`src/rtl/dcom_uart_pkg.sv`:
```
// Shared constants and state encoding for the UART com-port scheduler.
// Imported by the interface, the round-robin picker's users and the scheduler top.
package dcom_uart_pkg;

  localparam int          BYTE_W      = 8;
  localparam logic [15:0] TIMEOUT_DEF = 16'd1000;

  typedef enum logic [1:0] {
    IDLE      = 2'd0,
    SEND      = 2'd1,
    GUARD     = 2'd2,
    GUARD_REL = 2'd3
  } state_t;

endpackage

```
`src/rtl/dcom_uart_sched_if.sv`:
```
// Requester, UART and receive-drain signals of the scheduler.
// master is the scheduler side, slave is the environment (requesters, UART core, consumer).
interface dcom_uart_sched_if #(
  parameter int NREQ = 4,
  parameter int IDW  = 2
);
  import dcom_uart_pkg::*;

  logic [NREQ-1:0]        TxReq;
  logic [NREQ-1:0]        TxLast;
  logic [BYTE_W*NREQ-1:0] TxData;
  logic [NREQ-1:0]        TxAck;
  logic [IDW-1:0]         Owner;
  logic                   Busy;
  logic                   Abort;
  logic                   UartWrite;
  logic [BYTE_W-1:0]      UartDataIn;
  logic                   UartTHEmpty;
  logic                   UartRead;
  logic                   UartDataReady;
  logic [BYTE_W-1:0]      UartDataOut;
  logic                   RxValid;
  logic [BYTE_W-1:0]      RxData;
  logic                   RxReady;

  modport master (
    input  TxReq, TxLast, TxData, UartTHEmpty, UartDataReady, UartDataOut, RxReady,
    output TxAck, Owner, Busy, Abort, UartWrite, UartDataIn, UartRead, RxValid, RxData
  );

  modport slave (
    output TxReq, TxLast, TxData, UartTHEmpty, UartDataReady, UartDataOut, RxReady,
    input  TxAck, Owner, Busy, Abort, UartWrite, UartDataIn, UartRead, RxValid, RxData
  );

endinterface

```
`src/rtl/dcom_rr_pick.sv`:
```
// Combinational round-robin picker: first set bit of req searching upward from ptr with wrap.
// found is low when req is all zeros; idx is then 0.
module dcom_rr_pick #(
  parameter int N = 4,
  parameter int W = 2
) (
  input  logic [N-1:0] req,
  input  logic [W-1:0] ptr,
  output logic [W-1:0] idx,
  output logic         found
);

  logic [W-1:0] cand;

  // NOTE: every variable written here gets a default first, otherwise a path
  // that skips the assignment infers a latch.
  always_comb begin
    idx   = '0;
    found = 1'b0;
    cand  = '0;
    // Walk offsets from farthest to nearest so the nearest hit overwrites the rest.
    for (int i = N - 1; i >= 0; i--) begin
      cand = W'((int'(ptr) + i) % N);
      if (req[cand]) begin
        idx   = cand;
        found = 1'b1;
      end
    end
  end

endmodule

```
`src/rtl/dcom_uart_sched.sv`:
```
// Packet-granular round-robin sharing of one UART transmit port between NREQ requesters,
// with owner-stall timeout, plus a guarded valid/ready drain of the UART receive side.
module dcom_uart_sched
  import dcom_uart_pkg::*;
#(
  parameter int             NREQ    = 4,
  parameter int             IDW     = 2,
  parameter int             TOW     = 16,
  parameter logic [TOW-1:0] TIMEOUT = TOW'(TIMEOUT_DEF)
) (
  input logic               PCLK,
  input logic               PRST,
  dcom_uart_sched_if.master bus
);

  state_t              state;
  logic [IDW-1:0]      ptr;
  logic [IDW-1:0]      owner;
  logic [TOW-1:0]      cnt;
  logic                busy;
  logic [BYTE_W-1:0]   data_q;
  logic                rx_guard;

  logic                own_req;
  logic                own_last;
  logic [BYTE_W-1:0]   own_data;
  logic                fire;
  logic                expire;
  logic                rx_valid;
  logic                rd;
  logic [IDW-1:0]      win;
  logic                found;
  logic [IDW-1:0]      nxt;

  dcom_rr_pick #(.N(NREQ), .W(IDW)) u_pick (
    .req   (bus.TxReq),
    .ptr   (ptr),
    .idx   (win),
    .found (found)
  );

  assign own_req  = bus.TxReq[owner];
  assign own_last = bus.TxLast[owner];
  assign own_data = bus.TxData[{owner, 3'b000} +: BYTE_W];

  // A rising owner request on the expiry cycle wins over the abort.
  assign fire   = (state == SEND) && own_req && bus.UartTHEmpty;
  assign expire = (state == SEND) && !own_req && (cnt == TIMEOUT - 1'b1);
  assign nxt    = (owner == IDW'(NREQ - 1)) ? '0 : owner + 1'b1;

  assign bus.UartWrite  = fire;
  assign bus.UartDataIn = fire ? own_data : data_q;
  assign bus.TxAck      = fire ? (NREQ'(1) << owner) : '0;
  assign bus.Abort      = expire;
  assign bus.Busy       = busy;
  assign bus.Owner      = owner;

  // NOTE: sequential state is assigned with <= so every register samples the
  // pre-edge values, independent of statement order.
  always_ff @(posedge PCLK) begin
    if (PRST) begin
      state  <= IDLE;
      ptr    <= '0;
      owner  <= '0;
      cnt    <= '0;
      busy   <= 1'b0;
      data_q <= '0;
    end else begin
      case (state)
        IDLE: begin
          if (found) begin
            owner <= win;
            cnt   <= '0;
            busy  <= 1'b1;
            state <= SEND;
          end
        end
        SEND: begin
          if (fire) begin
            data_q <= own_data;
            cnt    <= '0;
            state  <= own_last ? GUARD_REL : GUARD;
          end else if (expire) begin
            ptr   <= nxt;
            busy  <= 1'b0;
            cnt   <= '0;
            state <= IDLE;
          end else if (!own_req) begin
            // Waiting only on THEmpty is not an owner stall.
            cnt <= cnt + 1'b1;
          end
        end
        // THEmpty is stale for one cycle after a write.
        GUARD: state <= SEND;
        GUARD_REL: begin
          ptr   <= nxt;
          busy  <= 1'b0;
          state <= IDLE;
        end
        default: state <= IDLE;
      endcase
    end
  end

  // DataReady clears one cycle after Read; masking that cycle prevents a double read.
  assign rx_valid    = bus.UartDataReady && !rx_guard;
  assign rd          = rx_valid && bus.RxReady;
  assign bus.RxValid = rx_valid;
  assign bus.RxData  = bus.UartDataOut;
  assign bus.UartRead = rd;

  always_ff @(posedge PCLK) begin
    if (PRST) rx_guard <= 1'b0;
    else      rx_guard <= rd;
  end

endmodule

```
`src/flat_wrapper.sv`:
```
// flat-port wrapper written by rule: the top's interface ports become plain ports
module dcom_uart_sched_flat import dcom_uart_pkg::*;
#(
  parameter int             NREQ    = 4,
  parameter int             IDW     = 2,
  parameter int             TOW     = 16,
  parameter logic [TOW-1:0] TIMEOUT = TOW'(TIMEOUT_DEF)
)
  (PCLK, PRST, bus_TxReq, bus_TxLast, bus_TxData, bus_UartTHEmpty, bus_UartDataReady, bus_UartDataOut, bus_RxReady, bus_TxAck, bus_Owner, bus_Busy, bus_Abort, bus_UartWrite, bus_UartDataIn, bus_UartRead, bus_RxValid, bus_RxData);
  dcom_uart_sched_if #(.NREQ(NREQ), .IDW(IDW)) bus_i ();
  input logic PCLK;
  input logic PRST;
  input wire logic [$bits(bus_i.TxReq)-1:0] bus_TxReq;
  input wire logic [$bits(bus_i.TxLast)-1:0] bus_TxLast;
  input wire logic [$bits(bus_i.TxData)-1:0] bus_TxData;
  input wire logic [$bits(bus_i.UartTHEmpty)-1:0] bus_UartTHEmpty;
  input wire logic [$bits(bus_i.UartDataReady)-1:0] bus_UartDataReady;
  input wire logic [$bits(bus_i.UartDataOut)-1:0] bus_UartDataOut;
  input wire logic [$bits(bus_i.RxReady)-1:0] bus_RxReady;
  output wire logic [$bits(bus_i.TxAck)-1:0] bus_TxAck;
  output wire logic [$bits(bus_i.Owner)-1:0] bus_Owner;
  output wire logic [$bits(bus_i.Busy)-1:0] bus_Busy;
  output wire logic [$bits(bus_i.Abort)-1:0] bus_Abort;
  output wire logic [$bits(bus_i.UartWrite)-1:0] bus_UartWrite;
  output wire logic [$bits(bus_i.UartDataIn)-1:0] bus_UartDataIn;
  output wire logic [$bits(bus_i.UartRead)-1:0] bus_UartRead;
  output wire logic [$bits(bus_i.RxValid)-1:0] bus_RxValid;
  output wire logic [$bits(bus_i.RxData)-1:0] bus_RxData;
  assign bus_i.TxReq = bus_TxReq;
  assign bus_i.TxLast = bus_TxLast;
  assign bus_i.TxData = bus_TxData;
  assign bus_i.UartTHEmpty = bus_UartTHEmpty;
  assign bus_i.UartDataReady = bus_UartDataReady;
  assign bus_i.UartDataOut = bus_UartDataOut;
  assign bus_i.RxReady = bus_RxReady;
  assign bus_TxAck = bus_i.TxAck;
  assign bus_Owner = bus_i.Owner;
  assign bus_Busy = bus_i.Busy;
  assign bus_Abort = bus_i.Abort;
  assign bus_UartWrite = bus_i.UartWrite;
  assign bus_UartDataIn = bus_i.UartDataIn;
  assign bus_UartRead = bus_i.UartRead;
  assign bus_RxValid = bus_i.RxValid;
  assign bus_RxData = bus_i.RxData;
  dcom_uart_sched #(.NREQ(NREQ), .IDW(IDW), .TOW(TOW), .TIMEOUT(TIMEOUT)) u_core (.PCLK(PCLK), .PRST(PRST), .bus(bus_i));
endmodule
```
`config.mk`:
```
export PLATFORM = asap7
export DESIGN_NAME = dcom_uart_sched_flat
export DESIGN_NICKNAME = d
export VERILOG_FILES = /design/src/rtl/dcom_uart_pkg.sv /design/src/rtl/dcom_uart_sched_if.sv /design/src/rtl/dcom_rr_pick.sv /design/src/rtl/dcom_uart_sched.sv /design/src/flat_wrapper.sv
export SDC_FILE = /design/constraint.sdc
export NUM_CORES = 1
export LEC_CHECK = 0
export BUFFER_PORTS_ARGS = -buffer_cell BUFx2_ASAP7_75t_R
export CORE_MARGIN = 2
export CORE_UTILIZATION = 53
export CORNER = BC
export DETAILED_ROUTE_END_ITERATION = 7
export HOLD_SLACK_MARGIN = 6.0
export PLACE_DENSITY = 0.91
export SYNTH_ARGS = -nofsm -noshare
export SYNTH_HDL_FRONTEND = slang
export SYNTH_SLANG_ARGS = --single-unit
```
`constraint.sdc`:
```
# times in ps, capacitances in fF
create_clock -name PCLK -period 270 [get_ports PCLK]
set_input_delay 54 -clock PCLK [delete_from_list [all_inputs] [get_ports PCLK]]
set_output_delay 54 -clock PCLK [all_outputs]
set_load 10 [all_outputs]
```
# [Yosys cells after proc, flatten, opt, wreduce, memory -nomap -nowiden]
# Cells that the tools add are included.
[classes] n_reduce_logical=17 eq_ne=10 order_cmp=5 shift=2 add_sub_neg=5 mux=40
[op_table] op="$mux W16" n=4
[op_table] op="$pmux W16 S2" n=1
[op_table] op="$shiftx A32 B6 Y8" n=1
[op_table] op="$mux W2" n=10
[op_table] op="$add A16 B1 Y16 const B" n=1
[op_table] op="$eq A16 B10 Y1 const B" n=1
[op_table] op="$lt A2 B3 Y1 const B" n=5
[op_table] op="$mux W1" n=14
[op_table] op="$bmux W1 S2" n=6
[op_table] op="$mux W8" n=1
[op_table] op="$pmux W2 S4" n=1
[op_table] op="$eq A2 B2 Y1 const B" n=3
[op_table] op="$logic_and A1 B1 Y1" n=6
[op_table] op="$reduce_and A3 Y1" n=2
[op_table] op="$add A2 B1 Y2 const B" n=2
[op_table] op="$add A2 B2 Y2 const B" n=2
[op_table] op="$mux W4" n=1
[op_table] op="$ne A2 B2 Y1 const B" n=2
[op_table] op="$ne A4 B4 Y1 const B" n=1
[op_table] op="$pmux W2 S2" n=1
[op_table] op="$reduce_and A2 Y1" n=2
[op_table] op="$reduce_and A4 Y1" n=1
[op_table] op="$reduce_bool A2 Y1" n=2
[op_table] op="$shl A1 B2 Y4 const A" n=1
[op_table] op="other kinds (7)" n=8
[word_totals] inputBits=53 out_inout_bits=27 wordCells=86 regBits=32

# [Longest topological paths before layout]
# Gate-level depths: netlist of the first run.
[logic_depth] word_depth=9 depth_mapped=8

# [Hierarchy]
# Synthesis of the first run repeated with hierarchy kept, for this count alone.
[hier_totals] hier_cells=292 hier_area_um2=34.671
[modules_own_cells] module="dcom_uart_sched" n_inst=1 cells_per_inst=278 area_each_um2=33.403
[modules_own_cells] module="dcom_rr_pick" n_inst=1 cells_per_inst=14 area_each_um2=1.268

# [Worst setup path after synthesis of the first run]
# Ideal clock, no wire load.
[synth_path] kind="reg-to-output" from="reg u_core.owner[0] (netlist: u_core.bus.Owner[0])" to="out bus_UartDataIn[0]" t_arrival_ps=221.3 path_slack_ps=-5.3 path_stages_with_launch=9 path_cell_list="DFFHQNx1 > BUFx6f > INVx2 > AO21x1 > AOI22x1 > INVx2 > BUFx3 > OA21x2 > AOI21x1"
[synth_via] elab_chain_len=5
[synth_rtl] element="from (decl)" line_no="dcom_uart_sched.sv:18" source="logic [IDW-1:0] owner;"
[synth_rtl] element="from (signal assigned)" line_no="dcom_uart_sched.sv:72" source="owner <= win;"
[synth_rtl] element="$bmux W1 S2" line_no="dcom_uart_sched.sv:42" source="assign own_req = bus.TxReq[owner];"
[synth_rtl] element="$mux W1 (not written as such)" line_no="dcom_uart_sched.sv:42"
[synth_rtl] element="$logic_and A1 B1 Y1 (2 in series)" line_no="dcom_uart_sched.sv:47" source="assign fire = (state == SEND) && own_req && bus.UartTHEmpty;"
[synth_rtl] element="net bus_UartWrite" line_no="flat_wrapper.sv:24" source="output wire logic [$bits(bus_i.UartWrite)-1:0] bus_UartWrite;"
[synth_rtl] element="$mux W8" line_no="dcom_uart_sched.sv:52" source="assign bus.UartDataIn = fire ? own_data : data_q;"
[synth_rtl] element="to (decl)" line_no="flat_wrapper.sv:25" source="output wire logic [$bits(bus_i.UartDataIn)-1:0] bus_UartDataIn;"
# The timed path passes the listed nets, and every way through them passes these cells. The select of a mux whose other input is x is not followed.

# [Worst setup path in the final report of the first run]
[layout_path] from="reg u_core.owner[0] (netlist: u_core.bus.Owner[0])" to="out bus_UartDataIn[0]"
[layout_via] elab_chain_len=5
[layout_rtl] element="branches (longest 4 deep; another with $shiftx A32 B6 Y8)"
[layout_rtl] element="$mux W8 (*)" line_no="dcom_uart_sched.sv:52"
# Every way passes the cells marked *. The select of a mux whose other input is x is not followed.

==> key figures, run 1 <==
Setup path
  – Critical Path End: bus_UartDataIn[0]
  – WS Path Type: reg -> out
  – Reg-to-reg endpoint: u_core.cnt[13]
  – CP max FO: 7
  – R2r setup slk: 45 ps
  – R2R cell count: 8
  – Crit. End Element: output pin
  – Worst Setup SP: u_core.bus.Owner[0]
  – R2R Path Start: u_core.bus.Owner[0]
  – Worst endpoint data arrival time: around 220 ps
  – Setup crit start kind: flip-flop
  – Required @ worst endpoint: 216 ps

Outcome
  – Status: finished, violations left
  – Failing checks: setup timing

CTS
  – Worst-Skew Late Latency: 38 ps
  – TritonCTS buffer count: 5
  – Clk buf depth: 2
  – CTS HTree Levels: 2
  – Hold_buf cts: 0
  – Root Buffer: BUFx2
  – Clock-pin slew on the worst setup and hold paths: 24 ps
  – CTS tree: done
  – Clock sink count: 32

Pwr
  – VDD IR-drop max: between 0.002 and 0.003 V
  – Net Sw Frac: 33.3%
  – Combinational Power Share: between 30% and 40%
  – Psw: 0.177 mW
  – PD cells: roughly 13,000 nW/um^2
  – LEAKAGE: 27.8 nW
  – Register share of total power: 37.1%
  – Int Pwr: between 0.3 and 0.4 mW
  – Power Total: 0.532 mW
  – Clock power frac: 27.6%

Yosys
  – Ranking of synthesized cells by area: DFFHQNx1 (28%), OA211x2 (7.4%), AND4x1 (6.7%)
  – Asr flop ratio synth: 0%
  – Yosys Warn Count: 1
  – Largest area contributor in the netlist: DFFHQNx1
  – Area share of the largest cell type after synthesis: 28.0%
  – Mean post-synth cell area: 0.121 um^2
  – Post-Syn Instances: 276
  – Post-Synthesis Cell Area: around 33 um^2
  – Distinct cells, synth: 28
  – Sequential fraction of the synthesis area: 28.0%
  – Main flop type after synthesis: DFFHQNx1
  – Mapped Nets: 329
  – Seq cells post-synth: 32

STA
  – Slew Limit Fails: 0
  – Max Fclk: 3.68 GHz
  – # setup viols final: 7
  – Worst setup margin: -1.97 ps
  – Slew @ Worst Pin: about 110 ps
  – Slew Limit Headroom: between 60% and 70%
  – Clock period minus worst slack: 272 ps
  – RSZ-0062 raised after global routing: true
  – Fin Clk Skew: 3.78 ps
  – Final Hold Viols: 0
  – Final worst-path cycle share: 101%
  – Hold Slack: between 30 and 40 ps

Routing
  – DRC Markers: 0
  – Routed len/inst: 1.92 um
  – Routed WL: 783 um
  – Routed Antenna Nets: 0
  – Avg Vias per Cell: roughly 7
  – Initial drt markers: 89
  – Initial DRT Pass Iterations: 4
  – Total number of vias: between 2,000 and 3,000

Layout
  – Util after Layout: 71.0%
  – Diode count: 0
  – Fill cells: 247
  – Nets: 403
  – Post-Layout Inst Area: 42.0 um^2
  – Fraction of layout cells with a size suffix above 1: 49.6%
  – Layout area overhead: 26.1%

Floorplanning
  – IO Count: 80
  – Rows: 28
  – Die ar.: 142 um^2
  – DIE WIDTH: between 10 and 15 um
  – Initial Util: 56.3%
  – Core box area: approximately 59 um^2
  – Chip height: approximately 12 um

Global route
  – Vias in the first global route: 2,452
  – First-pass GRT wire length: between 1000 and 1500 um
  – Pin count of the biggest net entering global routing: 33
  – Grt ovf: 0
  – GR Util All Layers: ~6.5%

Job
  – Number of max-cap violations: 0

Place
  – Placement Cell Area: ~39 um^2
  – DPL Wire Length: 559 um
  – Gp weighted congestion: 0.552
  – IO buf count: 63

Min path
  – Worst hold path depth: 2
  – Worst hold path type: in -> reg
[cell families (layout without fill, tap and decap cells)]
kind of cell	count (synthesis)	after routing	synth area share [%]
AO/OA/AOI/OAI	85	85	32.8
XOR/XNOR	1	1	0.481
buffers and inverters	61	136	11.4
flip-flops	32	32	28.0
AND/OR/NAND/NOR	97	97	27.3
[layout by cell type, fill, tap and decap left out, drive strengths merged, types with 12 or more instances in the layout]
| cell | count |
|---|---|
| NAND2 | 21 |
| OA211 | 21 |
| BUF | 104 |
| OR2 | 16 |
| OAI21 | 17 |
| DFFHQN | 32 |
| AND4 | 22 |
| OR3 | 12 |
| INV | 32 |
| AOI21 | 12 |
[synthesized netlist by cell type, drive strengths merged, types with 8 or more instances]
cell    instances
OR2            16
AOI21          12
OA21           10
AOI211          9
AND4           22
OAI21          17
DFFHQN         32
INV            31
OR3            12
AND2            8
BUF            30
NAND2          21
OA211          21
[state kept, by name, indices dropped and copies added (netlist names)]
name,flops
u_core.ptr,2
u_core.bus.Owner,2
u_core.rx_guard,1
u_core.cnt,16
u_core.bus.Busy,1
u_core.data_q,8
u_core.state,2
[layer usage]
metal,routed length (um),track usage (%)
M2,278,13.1
M3,363,12.1
M4,110,4.23
M5,31,2.41
M6,0,0
M7,0,0
[area by class of cell]
type                    instances  area, um^2  share of cell area [%]
well taps                      56        1.63                    3.89
clock buffers                   8       0.948                    2.26
multi-input cells             183        20.2                    48.1
inverters                      31        1.46                    3.47
flip-flops and latches         32        9.36                    22.3
repair inverters                1      0.0583                   0.139
repair buffers                 96        8.37                    19.9
[power by group through the flow]
stage | Clock, mW | Combinational (mW) | Sequential [mW]
final | 0.147 | 0.188 | 0.197
after detailed placement | 0 | 0.166 | 0.205
after floorplan | 0 | 0.147 | 0.202
after global routing | 0.152 | 0.194 | 0.198
after global placement | 0 | 0.165 | 0.205
after CTS | 0.147 | 0.183 | 0.197
[worst min-delay path by stage]
stage,start,endpoint,slack [ps]
CTS,PRST,u_core.bus.Busy,36
finish,PRST,u_core.bus.Busy,37
global route,PRST,u_core.bus.Busy,36
global placement,u_core.bus.Busy,u_core.bus.Busy,41
detailed placement,u_core.bus.Busy,u_core.bus.Busy,41
floorplan,u_core.bus.Busy,u_core.bus.Busy,39
[what timing repair did]
| item | 4_1_cts | 5_1_grt |
|---|---|---|
| setup buffers | 9 | 11 |
| hold endpoints to repair | 0 | 0 |
| setup endpoints to repair | 9 | 9 |
| pin swaps | 5 | 3 |
| cloned | 1 | 0 |
| resized for setup | 34 | 3 |
[critical path, stage by stage (launching register included)]
cell      delay (ps)
DFFHQNx2          50
BUFx6f            18
INVx6              6
AO21x2            19
AOI22x1           20
INVx2             14
OA21x2            18
AOI21x1           11
BUFx6f            18
[per-stage QoR]
| stage | std cells | TNS [ps] | setup WS, ps |
|---|---|---|---|
| 2_1_floorplan | 276 | 0 | 2.00 |
| 3_3_place_gp | 380 | 0 | 16.5 |
| 3_5_place_dp | 380 | 0 | 14.7 |
| 4_1_cts | 398 | -9.49 | -8.19 |
| 5_1_grt | 407 | -74.7 | -10.1 |
| 6_report | 407 | -8.24 | -1.97 |
No activity file was read; power rests on OpenSTA's default activity.
==> run 2, diff against run 1 <==
--- a/config.mk
+++ b/config.mk
@@ -11,7 +11,9 @@
 export CORNER = BC
 export DETAILED_ROUTE_END_ITERATION = 7
 export HOLD_SLACK_MARGIN = 6.0
+export MAX_ROUTING_LAYER = M5
 export PLACE_DENSITY = 0.91
+export REMOVE_ABC_BUFFERS = 1
 export SYNTH_ARGS = -nofsm -noshare
 export SYNTH_HDL_FRONTEND = slang
 export SYNTH_SLANG_ARGS = --single-unit
==> key figures, run 2 (synthesized netlist as in run 1, its figures left out) <==
CTS
  – Clock-pin slew on the worst setup and hold paths: 23 ps
  – CTS tree: done
  – Root Buffer: BUFx2
  – TritonCTS buffer count: 5
  – Worst-Skew Late Latency: ~37 ps
  – Hold_buf cts: 0
  – Clock sink count: 32
  – Clk buf depth: 2
  – CTS HTree Levels: 2

STA
  – # setup viols final: 1
  – Setup TNS: -0.277 ps
  – RSZ-0062 raised after global routing: true
  – Slew @ Worst Pin: 107 ps
  – Final Hold Viols: 0
  – Worst setup margin: -0.277 ps
  – Slew Limit Fails: 0
  – Final worst-path cycle share: 100%
  – Max Fclk: between 3 and 4 GHz
  – Slew Limit Headroom: 66.5%
  – Clock period minus worst slack: 270 ps
  – Fin Clk Skew: 3.39 ps

Layout
  – Sequential Area: 9.36 um^2
  – Area taken by multi-input logic gates: 20.2 um^2
  – Fill cells: 275
  – Util after Layout: 69.2%
  – Layout area overhead: 23.0%
  – Post-Layout Inst Area: 41.0 um^2
  – Nets: 396
  – Max reg flops: 16
  – Top Registers: u_core.cnt (16), u_core.data_q (8)
  – Fraction of layout cells with a size suffix above 1: 48.3%
  – Diode count: 0
  – Reg with most FFs: u_core.cnt
  – Commonest cells after routing, fill and taps aside: BUFx2 (61), DFFHQNx1 (30), INVx1 (28)
  – Commonest non-fill, non-tap cell in the layout: BUFx2

Place
  – Placement Cell Area: 38.1 um^2
  – Gp weighted congestion: slightly below 0.6
  – DPL Wire Length: 549 um
  – IO buf count: 63
  – Dpl ws: ~14 ps

Global route
  – Vias in the first global route: between 2,000 and 3,000
  – First-pass GRT wire length: roughly 1100 um
  – Pin count of the biggest net entering global routing: 33
  – Grt ovf: 0
  – GR Util All Layers: 8.01%

Pwr
  – Net Sw Frac: 35.4%
  – LEAKAGE: between 20 and 30 nW
  – Psw: 0.171 mW
  – VDD IR-drop max: 0.00319 V
  – Combinational Power Share: between 30% and 40%
  – PD cells: 11,800 nW/um^2
  – Int Pwr: 0.312 mW
  – Register share of total power: 40.9%
  – Clock power frac: between 20% and 30%
  – Power Total: ~0.48 mW

Routing
  – Routed len/inst: 1.87 um
  – Initial drt markers: slightly above 90
  – Total number of vias: 2,702
  – DRC Markers: 0
  – Avg Vias per Cell: between 6 and 7
  – Routed Antenna Nets: 0
  – Initial DRT Pass Iterations: 4
  – Routed WL: between 700 and 800 um

Floorplanning
  – Core box area: between 50 and 60 um^2
  – Initial Util: 56.3%
  – Rows: 28
  – Chip height: ~12 um
  – Die ar.: roughly 140 um^2
  – IO Count: 80
  – DIE WIDTH: 11.9 um

Setup path
  – Crit. End Element: output pin
  – WS Path Type: reg -> out
  – Setup crit start kind: flip-flop
  – R2r setup slk: approximately 44 ps
  – CP max FO: 7
  – Reg-to-reg endpoint: u_core.cnt[10]
  – Worst endpoint data arrival time: 216 ps
  – R2R Path Start: u_core.bus.Owner[0]
  – R2R cell count: 7
  – Required @ worst endpoint: 216 ps

Min path
  – HP Start: PRST
  – Worst hold path depth: 2
  – Worst hold path type: in -> reg
  – Worst Hold Path EP: u_core.data_q[0]

Outcome
  – Failing checks: setup timing
  – Status: finished, violations left

Job
  – Number of max-cap violations: 0
## run 2: cell types whose count changed in the layout (fill, tap and decap cells not counted), sizes merged
cell	delta
BUF	-7
## run 2: power by group through the flow
stage,clock [mW],sequential (mW),combinational [mW]
finish,0.102,0.197,0.183
global route,0.108,0.198,0.189
global placement,0,0.205,0.160
floorplan,0,0.211,0.113
detailed placement,0,0.205,0.162
CTS,0.103,0.197,0.174
## run 2: routing by layer
metal / up-vias / part of all wire, % / track usage [%] / routed length (um)
M7: - / 0 / - / 0
M6: 0 / 0 / - / 0
M5: 0 / 9.2 / 3.23 / 69
M4: 66 / 10 / 3.23 / 76
M3: 145 / 48 / 12.3 / 358
M2: 1377 / 33 / 11.4 / 245
M1: 1114 / - / - / -
## run 2: worst max path at each step
stage,from,endpoint,slack [ps],depth (start not counted)
after floorplan,u_core.bus.Owner[0],bus_UartDataIn[0],-169,6
after global routing,u_core.bus.Owner[0],bus_UartDataIn[0],-8,7
after detailed placement,bus_TxReq[2],bus_UartDataIn[6],14,8
after global placement,bus_TxReq[0],bus_UartDataIn[5],17,8
final,u_core.state[0],bus_UartDataIn[0],-0.3,7
after CTS,u_core.cnt[8],bus_Abort,-2,6
## run 2: cell type report
type                            count  area share, %
Timing Repair inverter              1          0.142
Timing Repair Buffer               89           18.8
Multi-Input combinational cell    183           49.3
Sequential cell                    32           22.8
Clock buffer                        8           1.53
Inverter                           31           3.45
Tap cell                           56           3.99
## run 2: what timing repair did
action,4_1_cts,5_1_grt
setup endpoints to repair,9,9
pin swaps,6,3
gates cloned,1,0
setup buffers,8,8
hold endpoints to repair,0,0
gates resized for setup,25,9
## run 2: worst max-delay path, stage by stage, from the launching register on
cell and delay [ps]:
DFFHQNx1 43, INVx2 16, AND4x1 31, AOI22x1 22, INVx3 15, OA21x2 21, AOI21x1 9, BUFx6f 18
## run 2: through the flow
| step | hold WS [ps] | cells |
|---|---|---|
| 2_1_floorplan | 38.8 | 246 |
| 3_3_place_gp | 40.8 | 375 |
| 3_5_place_dp | 41.6 | 375 |
| 4_1_cts | 36.9 | 392 |
| 5_1_grt | 36.7 | 400 |
| 6_report | 36.9 | 400 |
==> run 3, diff against run 2 <==
==> constraint.sdc (replaced) <==
# times in ps, capacitances in fF
create_clock -name PCLK -period 250 [get_ports PCLK]
set_input_delay 50 -clock PCLK [delete_from_list [all_inputs] [get_ports PCLK]]
set_output_delay 50 -clock PCLK [all_outputs]
set_load 10 [all_outputs]
==> key figures, run 3 (synthesized netlist as in run 1, its figures left out) <==
STA
  – Fin Clk Skew: 3.77 ps
  – Final worst-path cycle share: 110%
  – RSZ-0062 raised after global routing: true
  – # setup viols final: 9
  – Max Fclk: 3.65 GHz
  – Slew Limit Headroom: between 80 and 90%
  – Clock period minus worst slack: 274 ps
  – Hold Slack: 31.0 ps
  – Slew Limit Fails: 0
  – Worst setup margin: -24.0 ps
  – Slew @ Worst Pin: about 56 ps
  – Final Hold Viols: 0

Layout
  – Top Registers: u_core.cnt (16), u_core.data_q (8)
  – Nets: 398
  – Fin cells: 402
  – Fraction of layout cells with a size suffix above 1: 48.3%
  – Max reg flops: 16
  – Commonest cells after routing, fill and taps aside: BUFx2 (58), DFFHQNx1 (31), INVx1 (28)
  – Reg with most FFs: u_core.cnt
  – Commonest non-fill, non-tap cell in the layout: BUFx2
  – Layout area overhead: 23.9%
  – Diode count: 0
  – Fill cells: 290
  – Area taken by multi-input logic gates: 20.3 um^2
  – Sequential Area: ~9.3 um^2
  – Post-Layout Inst Area: 41.3 um^2

Floorplanning
  – IO Count: 80
  – Initial Util: 56.3%
  – Core box area: 59.2 um^2
  – DIE WIDTH: 11.9 um
  – Rows: 28
  – Chip height: 11.9 um
  – Die ar.: around 140 um^2

Setup path
  – Setup crit start kind: flip-flop
  – Worst endpoint data arrival time: 224 ps
  – WS Path Type: reg -> out
  – Crit. End Element: output pin
  – Required @ worst endpoint: 200 ps
  – Slowest-stage cell, CP: DFFHQNx2
  – CP max FO: 18
  – R2r setup slk: 18 ps
  – CP bufs+invs: 2
  – Crit path cell chain: AND2x4, AO21x1, AOI22x1, BUFx4f, AOI21x1, BUFx6f
  – Crit-path leading delay family: flip-flops
  – Critical path's largest stage delay: 56 ps

Place
  – IO buf count: 63
  – Placement Cell Area: 38.9 um^2
  – DPL Wire Length: 565 um
  – Dpl ws: between 10 and 15 ps
  – Placed insts: 384
  – Gp weighted congestion: 0.591

Global route
  – Pin count of the biggest net entering global routing: 39
  – First-pass GRT wire length: 1210 um
  – Grt ovf: 0
  – Vias in the first global route: 2,694
  – GR Util All Layers: 8.56%

Pwr
  – Int Pwr: between 0.3 and 0.4 mW
  – Psw: 0.190 mW
  – Combinational Power Share: 37.3%
  – LEAKAGE: roughly 27 nW
  – Net Sw Frac: about 36%
  – VDD IR-drop max: ~0.0030 V
  – Clock power frac: 22.2%
  – PD cells: 12,800 nW/um^2
  – Register share of total power: 40.5%

Outcome
  – Failing checks: setup timing
  – Status: finished, violations left

Routing
  – Routed Antenna Nets: 0
  – Initial drt markers: 97
  – Routed len/inst: ~1.9 um
  – Initial DRT Pass Iterations: 4
  – DRC Markers: 0
  – Total number of vias: 2,763
  – Avg Vias per Cell: 6.87
  – Routed WL: 749 um

CTS
  – Root Buffer: BUFx2
  – Clk buf depth: 2
  – TritonCTS buffer count: 5
  – CTS tree: done
  – Clock-pin slew on the worst setup and hold paths: 24 ps
  – CTS HTree Levels: 2
  – Clock sink count: 32
  – Worst-Skew Late Latency: 38 ps
  – Hold_buf cts: 0

Min path
  – Worst hold path type: in -> reg

Job
  – Number of max-cap violations: 0
[run 3: changes by cell type in the layout (fill, tap and decap cells not counted), sizes merged]
cell / before / now
BUF: 97 / 98
INV: 32 / 33
[run 3: metrics by stage]
stage / utilization (%) / power, mW / setup TNS [ps]
4_1_cts: 69.3 / 0.525 / -166
5_1_grt: 69.7 / 0.541 / -253
6_report: 69.7 / 0.527 / -187
3_3_place_gp: 65.7 / 0.399 / 0
3_5_place_dp: 65.7 / 0.400 / 0
2_1_floorplan: - / 0.350 / -5646
[run 3: power by group through the flow]
stage | Sequential (mW) | Clock [mW] | Combinational, mW
6_report | 0.213 | 0.117 | 0.196
5_1_grt | 0.214 | 0.124 | 0.203
4_1_cts | 0.213 | 0.118 | 0.194
3_5_place_dp | 0.221 | 0 | 0.180
3_3_place_gp | 0.221 | 0 | 0.178
2_1_floorplan | 0.228 | 0 | 0.122
[run 3: layer usage]
layer	global-route usage [%]	vias up	wire length, um
M1	-	1118	-
M7	-	-	0
M4	3.20	65	74
M5	3.58	0	65
M3	13.0	161	364
M6	-	0	0
M2	12.4	1419	245
[run 3: cell type report]
type                       count  area share (%)
multi-input combinational    183            49.2
timing repair buffer          91            19.0
clock inverter                 1           0.177
timing repair inverter         1           0.141
tap                           56            3.96
clock buffer                   7            1.45
inverter                      31            3.39
sequential                    32            22.7
[run 3: what timing repair did]
action                                  4_1_cts  5_1_grt
setup buffers                                 8        1
pin swaps                                     6        2
endpoints found under the setup margin       10       10
gates cloned                                  1        0
resized for setup                            28        5
[run 3: path summary, 6_finish.rpt]
check / from / end / cells after the start
hold / removal: PRST / u_core.data_q[2] / 2
setup / recovery: u_core.bus.Owner[0] / bus_UartDataIn[1] / 6
setup reg to reg: u_core.cnt[7] / u_core.cnt[15] / 8
hold reg to reg: u_core.bus.Busy / u_core.bus.Busy / 1
[run 3: worst register-to-register path, stage by stage, from the launching register on]
cell and delay (ps):
DFFHQNx1 41, BUFx3 15, BUFx3 12, BUFx3 15
OR5x1 37, OR3x1 32, OR5x1 40, OAI21x1 10
AND4x1 22
